==> src/rtl/fetch_pair_queue.sv <==
`default_nettype none
// ============================================================================
//  Module      : fetch_pair_queue
//  Description : Instruction fetch stage ahead of the branch generation unit.
//                Issues word reads (one even/odd pair of 16-bit instructions)
//                to a synchronous instruction memory. Returned pairs go into a
//                small FIFO, and the head pair is presented downstream.
//                A redirect flushes the FIFO and drops the in-flight read.
//  Options     : FETCH_PAIR_QUEUE_BYPASS_EN - when the FIFO is empty, a
//                returning pair is presented combinationally in the cycle it
//                arrives.
//  Revision    : 1.0  initial release
// ============================================================================
module fetch_pair_queue #(
    parameter int          DEPTH  = 4,
    parameter logic [15:0] NOP_IR = 16'h0000
) (
    input  logic                       clk,
    input  logic                       rst,            // asynchronous, active low
    input  logic                       redirect_in,
    input  logic [8:0]                 redirect_pc_in,
    input  logic                       consume_in,
    output logic                       imem_rd_en_out,
    output logic [7:0]                 imem_addr_out,
    input  logic [31:0]                imem_rdata_in,
    output logic [15:0]                p0_IR_out,
    output logic [15:0]                p1_IR_out,
    output logic [8:0]                 pair_pc_out,
    output logic                       pair_valid_out,
    output logic [$clog2(DEPTH):0]     count_out
);

    localparam int c_AW = $clog2(DEPTH);
    localparam int c_CW = c_AW + 1;
    localparam int c_OW = c_CW + 1;

    // Fetch PC, in-flight read tracking and flush epoch
    logic [8:0]      r_fpc;
    logic            r_infl;
    logic [8:0]      r_infl_pc;
    logic            r_infl_epoch;
    logic            r_epoch;

    // FIFO control and storage
    logic [c_AW-1:0] r_wr_ptr;
    logic [c_AW-1:0] r_rd_ptr;
    logic [c_CW-1:0] r_count;
    logic [31:0]     r_fifo_data [DEPTH];
    logic [8:0]      r_fifo_pc   [DEPTH];

    logic            w_pop;
    logic            w_ret;
    logic            w_bypass;
    logic            w_push;
    logic            w_issue;
    logic [c_OW-1:0] w_occ;
    logic [c_OW-1:0] w_room;

    // A pop only happens when a valid pair sits at the head
    assign w_pop = consume_in & (r_count != '0) & ~redirect_in;

    // Returning data is kept only if no flush happened since it was issued
    assign w_ret = r_infl & (r_infl_epoch == r_epoch) & ~redirect_in;

`ifdef FETCH_PAIR_QUEUE_BYPASS_EN
    assign w_bypass = w_ret & (r_count == '0);
`else
    assign w_bypass = 1'b0;
`endif

    // A bypassed pair consumed in the same cycle never enters the FIFO
    assign w_push = w_ret & ~(w_bypass & consume_in);

    // Issue only if the read is guaranteed a free slot when it returns;
    // a pop in this cycle frees one slot.
    assign w_occ   = c_OW'(r_count) + c_OW'(r_infl);
    assign w_room  = c_OW'(DEPTH) + c_OW'(w_pop);
    assign w_issue = rst & ~redirect_in & (w_occ < w_room);

    assign imem_rd_en_out = w_issue;
    assign imem_addr_out  = r_fpc[8:1];
    assign count_out      = r_count;

    // Fetch PC, in-flight read, epoch and FIFO pointer/occupancy state
    always_ff @(posedge clk or negedge rst) begin
        if (!rst) begin
            r_fpc        <= 9'd0;
            r_infl       <= 1'b0;
            r_infl_pc    <= 9'd0;
            r_infl_epoch <= 1'b0;
            r_epoch      <= 1'b0;
            r_wr_ptr     <= '0;
            r_rd_ptr     <= '0;
            r_count      <= '0;
        end else if (redirect_in) begin
            r_fpc    <= redirect_pc_in & 9'h1FE;
            r_infl   <= 1'b0;
            r_epoch  <= ~r_epoch;
            r_wr_ptr <= '0;
            r_rd_ptr <= '0;
            r_count  <= '0;
        end else begin
            if (w_push) begin
                r_wr_ptr <= r_wr_ptr + 1'b1;
            end
            if (w_pop) begin
                r_rd_ptr <= r_rd_ptr + 1'b1;
            end
            r_count <= r_count + c_CW'(w_push) - c_CW'(w_pop);
            r_infl  <= w_issue;
            if (w_issue) begin
                r_infl_pc    <= r_fpc;
                r_infl_epoch <= r_epoch;
                r_fpc        <= r_fpc + 9'd2;
            end
        end
    end

    // FIFO storage write; contents need no reset since occupancy gates use
    always_ff @(posedge clk) begin
        if (w_push) begin
            r_fifo_data[r_wr_ptr] <= imem_rdata_in;
            r_fifo_pc[r_wr_ptr]   <= r_infl_pc;
        end
    end

    // Present the head pair, a bypassed return, or NOP when nothing is valid
    always_comb begin
        p0_IR_out      = NOP_IR;
        p1_IR_out      = NOP_IR;
        pair_pc_out    = 9'd0;
        pair_valid_out = 1'b0;
        if (r_count != '0) begin
            p0_IR_out      = r_fifo_data[r_rd_ptr][15:0];
            p1_IR_out      = r_fifo_data[r_rd_ptr][31:16];
            pair_pc_out    = r_fifo_pc[r_rd_ptr];
            pair_valid_out = 1'b1;
        end else if (w_bypass) begin
            p0_IR_out      = imem_rdata_in[15:0];
            p1_IR_out      = imem_rdata_in[31:16];
            pair_pc_out    = r_infl_pc;
            pair_valid_out = 1'b1;
        end
    end

endmodule
`default_nettype wire
==> config.mk <==
export PLATFORM = ihp-sg13g2
export DESIGN_NAME = fetch_pair_queue
export DESIGN_NICKNAME = d
export VERILOG_FILES = /design/src/rtl/fetch_pair_queue.sv
export SDC_FILE = /design/constraint.sdc
export NUM_CORES = 1
export LEC_CHECK = 0
export ABC_AREA = 1
export BUFFER_PORTS_ARGS = -buffer_cell sg13g2_buf_2
export CELL_PAD_IN_SITES_DETAIL_PLACEMENT = 1
export CELL_PAD_IN_SITES_GLOBAL_PLACEMENT = 1
export CORE_UTILIZATION = 35
export CTS_CLUSTER_SIZE = 5
export DETAILED_ROUTE_END_ITERATION = 8
export GPL_TIMING_DRIVEN = 1
export PLACE_DENSITY = 0.67
export SETUP_SLACK_MARGIN = 0.3
export SYNTH_ARGS = -nofsm -noshare
export SYNTH_HDL_FRONTEND = slang
export SYNTH_SLANG_ARGS = --single-unit
==> constraint.sdc <==
create_clock -name clk -period 1.8 [get_ports clk]
set_input_delay 0.09 -clock clk [delete_from_list [all_inputs] [get_ports clk]]
set_output_delay 0.09 -clock clk [all_outputs]
set_load 0.005 [all_outputs]
# After elaboration in Yosys (flattened, before gate mapping)
# Memories as Yosys holds them, arrays and structs flattened.
# Index checks and enable logic that the tools add are counted.
# classes
mux	14
n_reduce_logical	5
bitwise	8
magnitude_cmp	1
n_addsub	7
eq_ne	1
# ops
op	n
16-bit two-way mux	2
9-bit two-way mux	3
9-bit by 2-bit adder with 9-bit output (second input constant)	1
2-bit two-way mux	4
1-bit AND	6
2-bit nonzero test	3
2-bit by 1-bit adder with 2-bit output (second input constant)	2
3-bit by 1-bit adder with 4-bit output	1
3-bit by 1-bit adder with 4-bit output (first input constant)	1
4-bit < comparator	1
1-bit two-way mux	4
3-bit by 1-bit adder with 3-bit output	1
3-bit two-way mux	1
3-bit nonzero test	1
3-bit by 1-bit subtractor with 3-bit output	1
1-bit inverter	2
2-bit AND reduction	1
1-bit == test	1
# totals
reg_bits	28
in_bits	45
ramBits	164
elab_cells	46
n_memories	2
out_inout_bits	54
# mem_list
memory	depth	word_bits	read_ports	rd_clocked_by_memory_dff	write_ports	line_no	source
r_fifo_data	4	32	1	0	1	48	logic [31:0] r_fifo_data [DEPTH];
r_fifo_pc	4	9	1	0	1	49	logic [8:0] r_fifo_pc [DEPTH];

# Longest topological paths before layout
# Gate-level depths: netlist of run 1.
# depth
word_depth	8
ltp_mapped	11
mapped_depth_nobuf	11

# Worst setup path after synthesis of run 1
# OpenSTA, ideal clock, no wires.
# synth_path
path_type	register -> register
start	reg r_fpc[1]
end	reg r_fpc[8]
period_less_slack_ps	941
t_required_ps	1673
n_path_buf	0
slack_ps	859
arrival_time_ps	814
stages_incl_launch_ff	8
path_cell_list	dfrbpq_1 > nand3_1 > nor2b_2 > nand2_2 > nor2_2 > nand2_2 > xor2_1 > o21ai_1
# synth_via
elab_chain_len	3
# synth_rtl
item	line_no	source
start: declaration	38	logic [8:0] r_fpc;
start signal: assignment	96	r_fpc <= redirect_pc_in & 9'h1FE;
start signal: assignment	114	r_fpc <= r_fpc + 9'd2;
9-bit by 2-bit adder with 9-bit output	114	
9-bit two-way mux	111	if (w_issue) begin
9-bit two-way mux	95	end else if (redirect_in) begin
# No other way between the ends. The select of a mux whose other input is x is not followed.
# A chain may end at the register's enable or synchronous reset.

# Final worst setup path of run 1
# layout_path
start	reg r_rd_ptr[0]
end	out pair_pc_out[6]
# layout_via
elab_chain_len	2
# layout_rtl
item	line_no	source
start: declaration	46	logic [c_AW-1:0] r_rd_ptr;
start signal: assignment	107	r_rd_ptr <= r_rd_ptr + 1'b1;
memory 4 x 9 bit	--	
9-bit two-way mux	133	if (r_count != '0) begin
end: declaration	28	output logic [8:0] pair_pc_out,
# No other way between the ends.

==> results.md, run 1 <==
| Quantity | This run |
|---|---|
| Fraction of final layout cells with drive strength greater than 1 | 0.157 |
| Starting DRT DRC Count | 225 |
| Proportion of synthesized chip area in sequential cells | 0.554 |
| Total vias in the final route | 7339 |
| Post-synthesis register bit count | 186 |
| Worst-case reg-to-reg path depth | 9 |
| Result of the run | complete, but fails checks |
| Netlist cell types | 32 |
| Required time at the worst-slack endpoint | 1710 ps |
| Vias/cell | 5.17 |
| Longest Clk Path Bufs | 3 |
| CP max stage cell | dfrbpq_2 |
| Worst path most repeated cell | buf_2 |
| Endpoints failing hold | 0 |
| Launch instance of the worst register-to-register path | r_epoch$_DFFE_PN0P_ |
| Cell type contributing the most total cell area after synthesis | dfrbpq_1 |
| Clock tree from TritonCTS | done |
| Most numerous cell types in the synthesized netlist | o21ai_1 (216), dfrbpq_1 (186), nand2_1 (178) |
| Worst-Skew Late Latency | 370 ps |
| Synthesized area | 0.0165 mm² |
| Setup TNS Final | 0 ps |
| Final critical delay including setup and external delays | 1420 ps |
| Number of nets in the layout | 1461 |
| Number of antenna violations at the first check in global routing | 0 |
| RePlAce Congestion | 0.493 |
| Max-cap check violation count | 0 |
| Capture endpoint of the worst hold path | r_fpc[2]$_DFFE_PN0P_ |
| Well-tap cell count | 0 |
| Worst R2R Setup Slack | 460 ps |
| Global Route Usage Sum | 0.0681 |
| Max rail drop VDD | 28.1 mV |
| Crit path largest cell delay | 210 ps |
| Ys flop type | dfrbpq_1 |
| Unrepaired setup endpoints after global routing | true |
| Cell Chain, Critical Path | inv_4, buf_2, buf_2, a21oi_1, o21ai_1, a21oi_1, buf_2 |
| Vertical extent of the die | 252 µm |
| R2R Path End | r_fifo_data[2][27]$_DFFE_PP_ |
| Final count of pins violating max slew | 0 |
| Wire length of the first global-routing pass | 51100 µm |
| 1st-pass router iterations | 4 |
| Arrival time of the worst setup path | 1330 ps |
| Overall die area | 0.0634 mm² |
| Cell at the root of the clock tree | buf_8 |
| Row count | 56 |
| Post-detail-place hpwl | 24500 µm |
| Period Utilization, post-route | 0.788 |
| Number of fillers in the final layout | 3172 |
| Worst Path Max Fanout | 8 |
| Max-slew headroom at the worst pin | 0.913 |
| Remaining Overflow, GRT | 0 |
| Warnings, synthesis | 1 |
| Worst hold path type | in2reg |
| Mean cell area of the mapped netlist | 16.1 µm² |
| Vias in the first global route | 8116 |
| Horizontal extent of the die | 252 µm |
| Placeable Area | 0.0458 mm² |
| Maximum number of pins on one net before global-route repair | 17 |
| Max-fanout violation count | 1 |
| Cell leakage power | 1570 nW |
| Synth top area cells | dfrbpq_1 (55%), o21ai_1 (12%), nand2_1 (7.9%) |
| Total clock sinks | 186 |
| Failing checks | max-fanout violations |
| Number of standard cells after synthesis | 1020 |
| Initial Utilization | 0.359 |
| Number of nets with antenna violations after detailed routing | 0 |
| Total wire length after detailed routing | 32000 µm |
| Kind of end point of the critical path | primary output |
| Minimum hold slack | 258 ps |
| Count of input and output buffers | 96 |
| Final count of negative-setup-slack endpoints | 0 |
| Post-synthesis to final-layout area growth | 26.6% |
| Transition time at the pin with the least slew margin | 218 ps |
| Clock Skew | 4.13 ps |
| Kind of start point of the critical path | register |
| H-tree depth | 5 |
| Inserted Diodes | 0 |
| Launch instance of the worst min-delay path | redirect_pc_in[2] |
| Achievable frequency | 705 MHz |
| Cell with the most instances after synthesis | o21ai_1 |
| WHS Path Cells | 4 |
| Clock input transition at the sequential cells of the worst setup and hold paths | 30 ps |
| Ports placed on the boundary | 99 |
| TritonCTS Buffers | 49 |
| Startpoint-to-endpoint class of the critical path | reg2out |
| Power density normalized to cell area | 688 mW/mm² |
| Mean routed wirelength per cell | 22.6 µm |
| Portion of synthesized cell area occupied by the leading cell type | 0.554 |
| DRC violations left | 0 |
-- stage by stage --
step                      worst slack, ps  cells  power [mW]   util  area [µm²]
final                                 382   1420        14.3  0.455       20800
after global routing                  264   1420        15.1  0.455       20800
after CTS                             299   1417        14.4  0.451       20700
after detailed placement              350   1319        10.3  0.401       18400
after global placement                383   1319        10.2  0.401       18400
after floorplan                       859   1179        9.09      -       17600
-- final cells by class --
type                    instances  area, µm²  share of cell area
flip-flops and latches        186       9110               0.437
tie cells                     161       1170              0.0561
clock buffers                  49       1500              0.0722
repair buffers                258       2670               0.128
inverters                     100        581              0.0279
multi-input cells             660       5770               0.277
clock inverters                 6       32.7             0.00157
-- critical path, delay by kind of cell, from the launching register on --
family	cells	cell delay, ps
buffers and inverters	4	450
AOI/OAI and AO/OA	3	290
DFF	1	210
-- sequential cells by signal, summed over array words and instances, names as in the netlist, 2 cells and up --
register and count:
r_fifo_data 128, r_fifo_pc 32, r_fpc 8, r_infl_pc 8
count_out 3, r_rd_ptr 2, r_wr_ptr 2
-- worst max-delay path by stage --
| stage | slack [ps] | startpoint | end | cells past startpoint |
|---|---|---|---|---|
| CTS | 300 | count_out[1]$_DFF_PN0_ | pair_pc_out[6] | 7 |
| global route | 260 | r_rd_ptr[0]$_DFFE_PN0P_ | pair_pc_out[6] | 7 |
| finish | 380 | r_rd_ptr[0]$_DFFE_PN0P_ | pair_pc_out[6] | 7 |
| detailed placement | 350 | redirect_in | r_fifo_pc[0][1]$_DFFE_PP_ | 8 |
| floorplan | 860 | r_fpc[1]$_DFFE_PN0P_ | r_fpc[8]$_DFFE_PN0P_ | 7 |
| global placement | 380 | redirect_in | r_fifo_pc[0][1]$_DFFE_PP_ | 8 |
-- layer usage --
metal	global-route usage	vias up	wire length (µm)
Metal1	-	4114	-
Metal2	0.165	3193	17500
Metal3	0.112	32	14400
Metal4	0	0	165
Metal5	0	-	0
-- power breakdown --
part | total [mW] | internal (mW) | switching, mW
sequential | 7.22 | 6.92 | 0.301
clock | 3.94 | 2.65 | 1.29
combinational | 3.17 | 1.45 | 1.72
-- cell usage in the layout, fill, tap and decap left out, types with 7 or more instances in the layout --
master         count
buf_1             70
nand3_1           51
nor2_1             7
inv_1             98
dlygate4sd3_1     43
nand2_2            9
tiehi            160
dfrbpq_1         185
nand2_1          177
buf_4             19
a21oi_1           83
buf_2            123
o21ai_1          216
buf_8             36
buf_16            16
nand2b_1          81
-- kinds of logic (layout without fill, tap and decap cells) --
kind of cell           after synthesis  count (layout)  share of synthesized area
multiplexers                         1               1                    0.00110
buffers and inverters              172             413                     0.0953
XOR/XNOR                             7               7                    0.00617
AO/OA/AOI/OAI                      306             306                      0.170
AND/OR/NAND/NOR                    346             346                      0.173
other                                2             161                   0.000882
flip-flops                         186             186                      0.554
-- timing repair --
item / in CTS / in global routing
hold buffers: 43 / 0
setup buffers: 0 / 3
resized for setup: 25 / 31
pin swaps: 0 / 1
setup endpoints to repair: 35 / 67
endpoints found under the hold margin: 145 / 0
Power figures use the tool's default switching activity.
==> inputs of run 2 (changes only) <==
--- a/config.mk
+++ b/config.mk
@@ -13,7 +13,7 @@
 export CTS_CLUSTER_SIZE = 5
 export DETAILED_ROUTE_END_ITERATION = 8
 export GPL_TIMING_DRIVEN = 1
-export PLACE_DENSITY = 0.67
+export PLACE_DENSITY = 0.69
 export SETUP_SLACK_MARGIN = 0.3
 export SYNTH_ARGS = -nofsm -noshare
 export SYNTH_HDL_FRONTEND = slang
==> constraint.sdc (replaced) <==
create_clock -name clk -period 1.22 [get_ports clk]
set_input_delay 0.061 -clock clk [delete_from_list [all_inputs] [get_ports clk]]
set_output_delay 0.061 -clock clk [all_outputs]
set_load 0.005 [all_outputs]
==> run 2 against run 1 <==
  * The run ends with max-fanout violations, negative setup slack unresolved
  * Non-clock buffer count grew 105
  * Clock power grew 50%
  * Worst hold slack lost 180 ps
  * Cell count grew 7.5%
  * Global-route usage grew 1.0 points
  * Sequential share of layout area shrank 9.6 points
  * Die area is the same
  * Setup slack lost 460 ps
  * Total power grew 67%
  * Largest cell class unchanged
  * Highest routed layer is now Metal5
==> results.md, run 2 (synthesized netlist as in run 1, its figures left out) <==
| Quantity | This run |
|---|---|
| Number of antenna violations at the first check in global routing | 0 |
| Vias/cell | 5.37 |
| Net switching power | 5.90 mW |
| Total wire length after detailed routing | 40500 µm |
| Maximum number of pins on one net before global-route repair | 17 |
| Largest regs | r_fifo_data (128), r_fifo_pc (32) |
| Flip-flop and latch area | 0.00913 mm² |
| Longest Clk Path Bufs | 3 |
| Power density normalized to cell area | 892 mW/mm² |
| Pint | 18.0 mW |
| Sequential share of power | 0.452 |
| Cell leakage power | 1330 nW |
| Overall power | 23.9 mW |
| Inserted Diodes | 0 |
| Switch share | 0.247 |
| Final Core Density | 0.584 |
| Ports placed on the boundary | 99 |
| Transition time at the pin with the least slew margin | 251 ps |
| Overall die area | 0.0634 mm² |
| Total clock sinks | 186 |
| Wire length of the first global-routing pass | 58200 µm |
| Vias in the first global route | 8530 |
| Remaining Overflow, GRT | 0 |
| Launch instance of the worst register-to-register path | r_epoch$_DFFE_PN0P_ |
| Final standard cell area without fillers | 0.0268 mm² |
| Start point of the critical path | r_rd_ptr[0]$_DFFE_PN0P_ |
| RePlAce Congestion | 0.488 |
| TritonCTS Buffers | 49 |
| Sum of routed wire segments on Metal2 | 24100 µm |
| Endpoints failing hold | 0 |
| Starting DRT DRC Count | 338 |
| Clock tree from TritonCTS | done |
| Failing checks | max-fanout violations, negative setup slack |
| Number of fillers in the final layout | 2805 |
| 1st-pass router iterations | 4 |
| Global Route Usage Sum | 0.0782 |
| Area of the multi-input gates | 0.00641 mm² |
| Most frequent standard cell in the layout excluding fill and tap cells | o21ai_1 |
| Well-tap cell count | 0 |
| Period Utilization, post-route | 1.07 |
| Worst Path Max Fanout | 6 |
| Largest Register | r_fifo_data |
| Result of the run | complete, but fails checks |
| Worst-Skew Late Latency | 370 ps |
| Startpoint-to-endpoint class of the critical path | reg2out |
| Count of input and output buffers | 96 |
| Non-filler instance count after layout | 1527 |
| Min setup slack post-route | -82.0 ps |
| Relative contribution of combinational cells to total power | 0.301 |
| Max-fanout violation count | 1 |
| Unrepaired setup endpoints after global routing | true |
| Cells after DPL | 1336 |
| Achievable frequency | 768 MHz |
| Length of routed Metal4 wiring | 725 µm |
| Clock network fraction of design power | 0.248 |
| Post-synthesis to final-layout area growth | 62.6% |
| Mean routed wirelength per cell | 26.5 µm |
| Final critical delay including setup and external delays | 1300 ps |
| H-tree depth | 5 |
| Worst hold path type | in2async |
| Max-slew headroom at the worst pin | 0.900 |
| Area after detailed placement | 0.0187 mm² |
| Arrival time of the worst setup path | 1240 ps |
| Minimum hold slack | 81.6 ps |
| Post-detail-place hpwl | 24800 µm |
| Kind of end point of the critical path | primary output |
| Total vias in the final route | 8198 |
| Max rail drop VDD | 13.2 mV |
| Number of nets with antenna violations after detailed routing | 0 |
| Clock Skew | 7.33 ps |
| Number of nets in the layout | 1566 |
| Row count | 56 |
| DRC violations left | 0 |
| Horizontal extent of the die | 252 µm |
| Vertical extent of the die | 252 µm |
| Max-cap check violation count | 0 |
| Fraction of final layout cells with drive strength greater than 1 | 0.331 |
| Required time at the worst-slack endpoint | 1160 ps |
| Final count of negative-setup-slack endpoints | 36 |
| Initial Utilization | 0.359 |
| Most frequent cells in the layout | o21ai_1 (216), dfrbpq_1 (177), tiehi (160) |
| Flip-flop count of the largest register after layout | 128 |
| Cell at the root of the clock tree | buf_8 |
| Final count of pins violating max slew | 0 |
| Metal3 wire length | 15600 µm |
| Kind of start point of the critical path | register |
| Clock input transition at the sequential cells of the worst setup and hold paths | 30 ps |
| Placeable Area | 0.0458 mm² |
run 2: power by group through the flow:
stage / clock network [mW] / logic (mW) / registers, mW
CTS: 5.95 / 6.13 / 10.7
global placement: 0 / 4.43 / 10.7
detailed placement: 0 / 4.53 / 10.8
finish: 5.91 / 7.18 / 10.8
floorplan: 0 / 2.82 / 10.6
global route: 6.27 / 7.79 / 10.9
run 2: repair_timing:
| action | 4_1_cts | 5_1_grt |
|---|---|---|
| setup endpoints to repair | 223 | 228 |
| resized for setup | 438 | 130 |
| setup buffers | 63 | 28 |
| pin swaps | 65 | 73 |
| hold buffers | 43 | 0 |
| endpoints found under the hold margin | 141 | 0 |
run 2: cell type report:
class	count	share of cell area
clock buffers	51	0.0568
clock inverters	6	0.00122
inverters	100	0.0224
multi-input cells	660	0.239
flip-flops and latches	186	0.341
tie cells	161	0.0437
repair buffers	363	0.295
run 2: per-layer routing:
layer,vias up,GRT usage,share of wire
Metal1,4340,-,-
Metal3,122,0.116,0.39
Metal2,3734,0.206,0.60
Metal4,2,0,0.018
Metal5,-,0,0.00049
run 2: worst paths after layout:
path,depth (start not counted),slack (ps),to
setup / recovery,7,-80,pair_pc_out[2]
hold / removal,2,80,r_infl_pc[6]$_DFFE_PN0P_
setup reg to reg,9,-10,r_fifo_data[0][5]$_DFFE_PP_
hold reg to reg,2,280,r_fifo_data[0][27]$_DFFE_PP_
max in group asynchronous,3,830,r_wr_ptr[0]$_DFFE_PN0P_
min in group clk,3,80,r_epoch$_DFFE_PN0P_
run 2: worst max-delay path, stage by stage (launching register included):
cell	delay, ps
dfrbpq_2	220
buf_2	100
buf_8	80
buf_1	80
nand2b_1	40
nand3_1	130
a21oi_2	110
buf_2	100
run 2: through the flow:
stage	setup TNS (ps)	setup slack, ps
after floorplan	0	303
after global placement	0	35.4
after detailed placement	-28.3	-28.3
after CTS	-2460	-87.8
after global routing	-7470	-201
final	-1170	-82.0
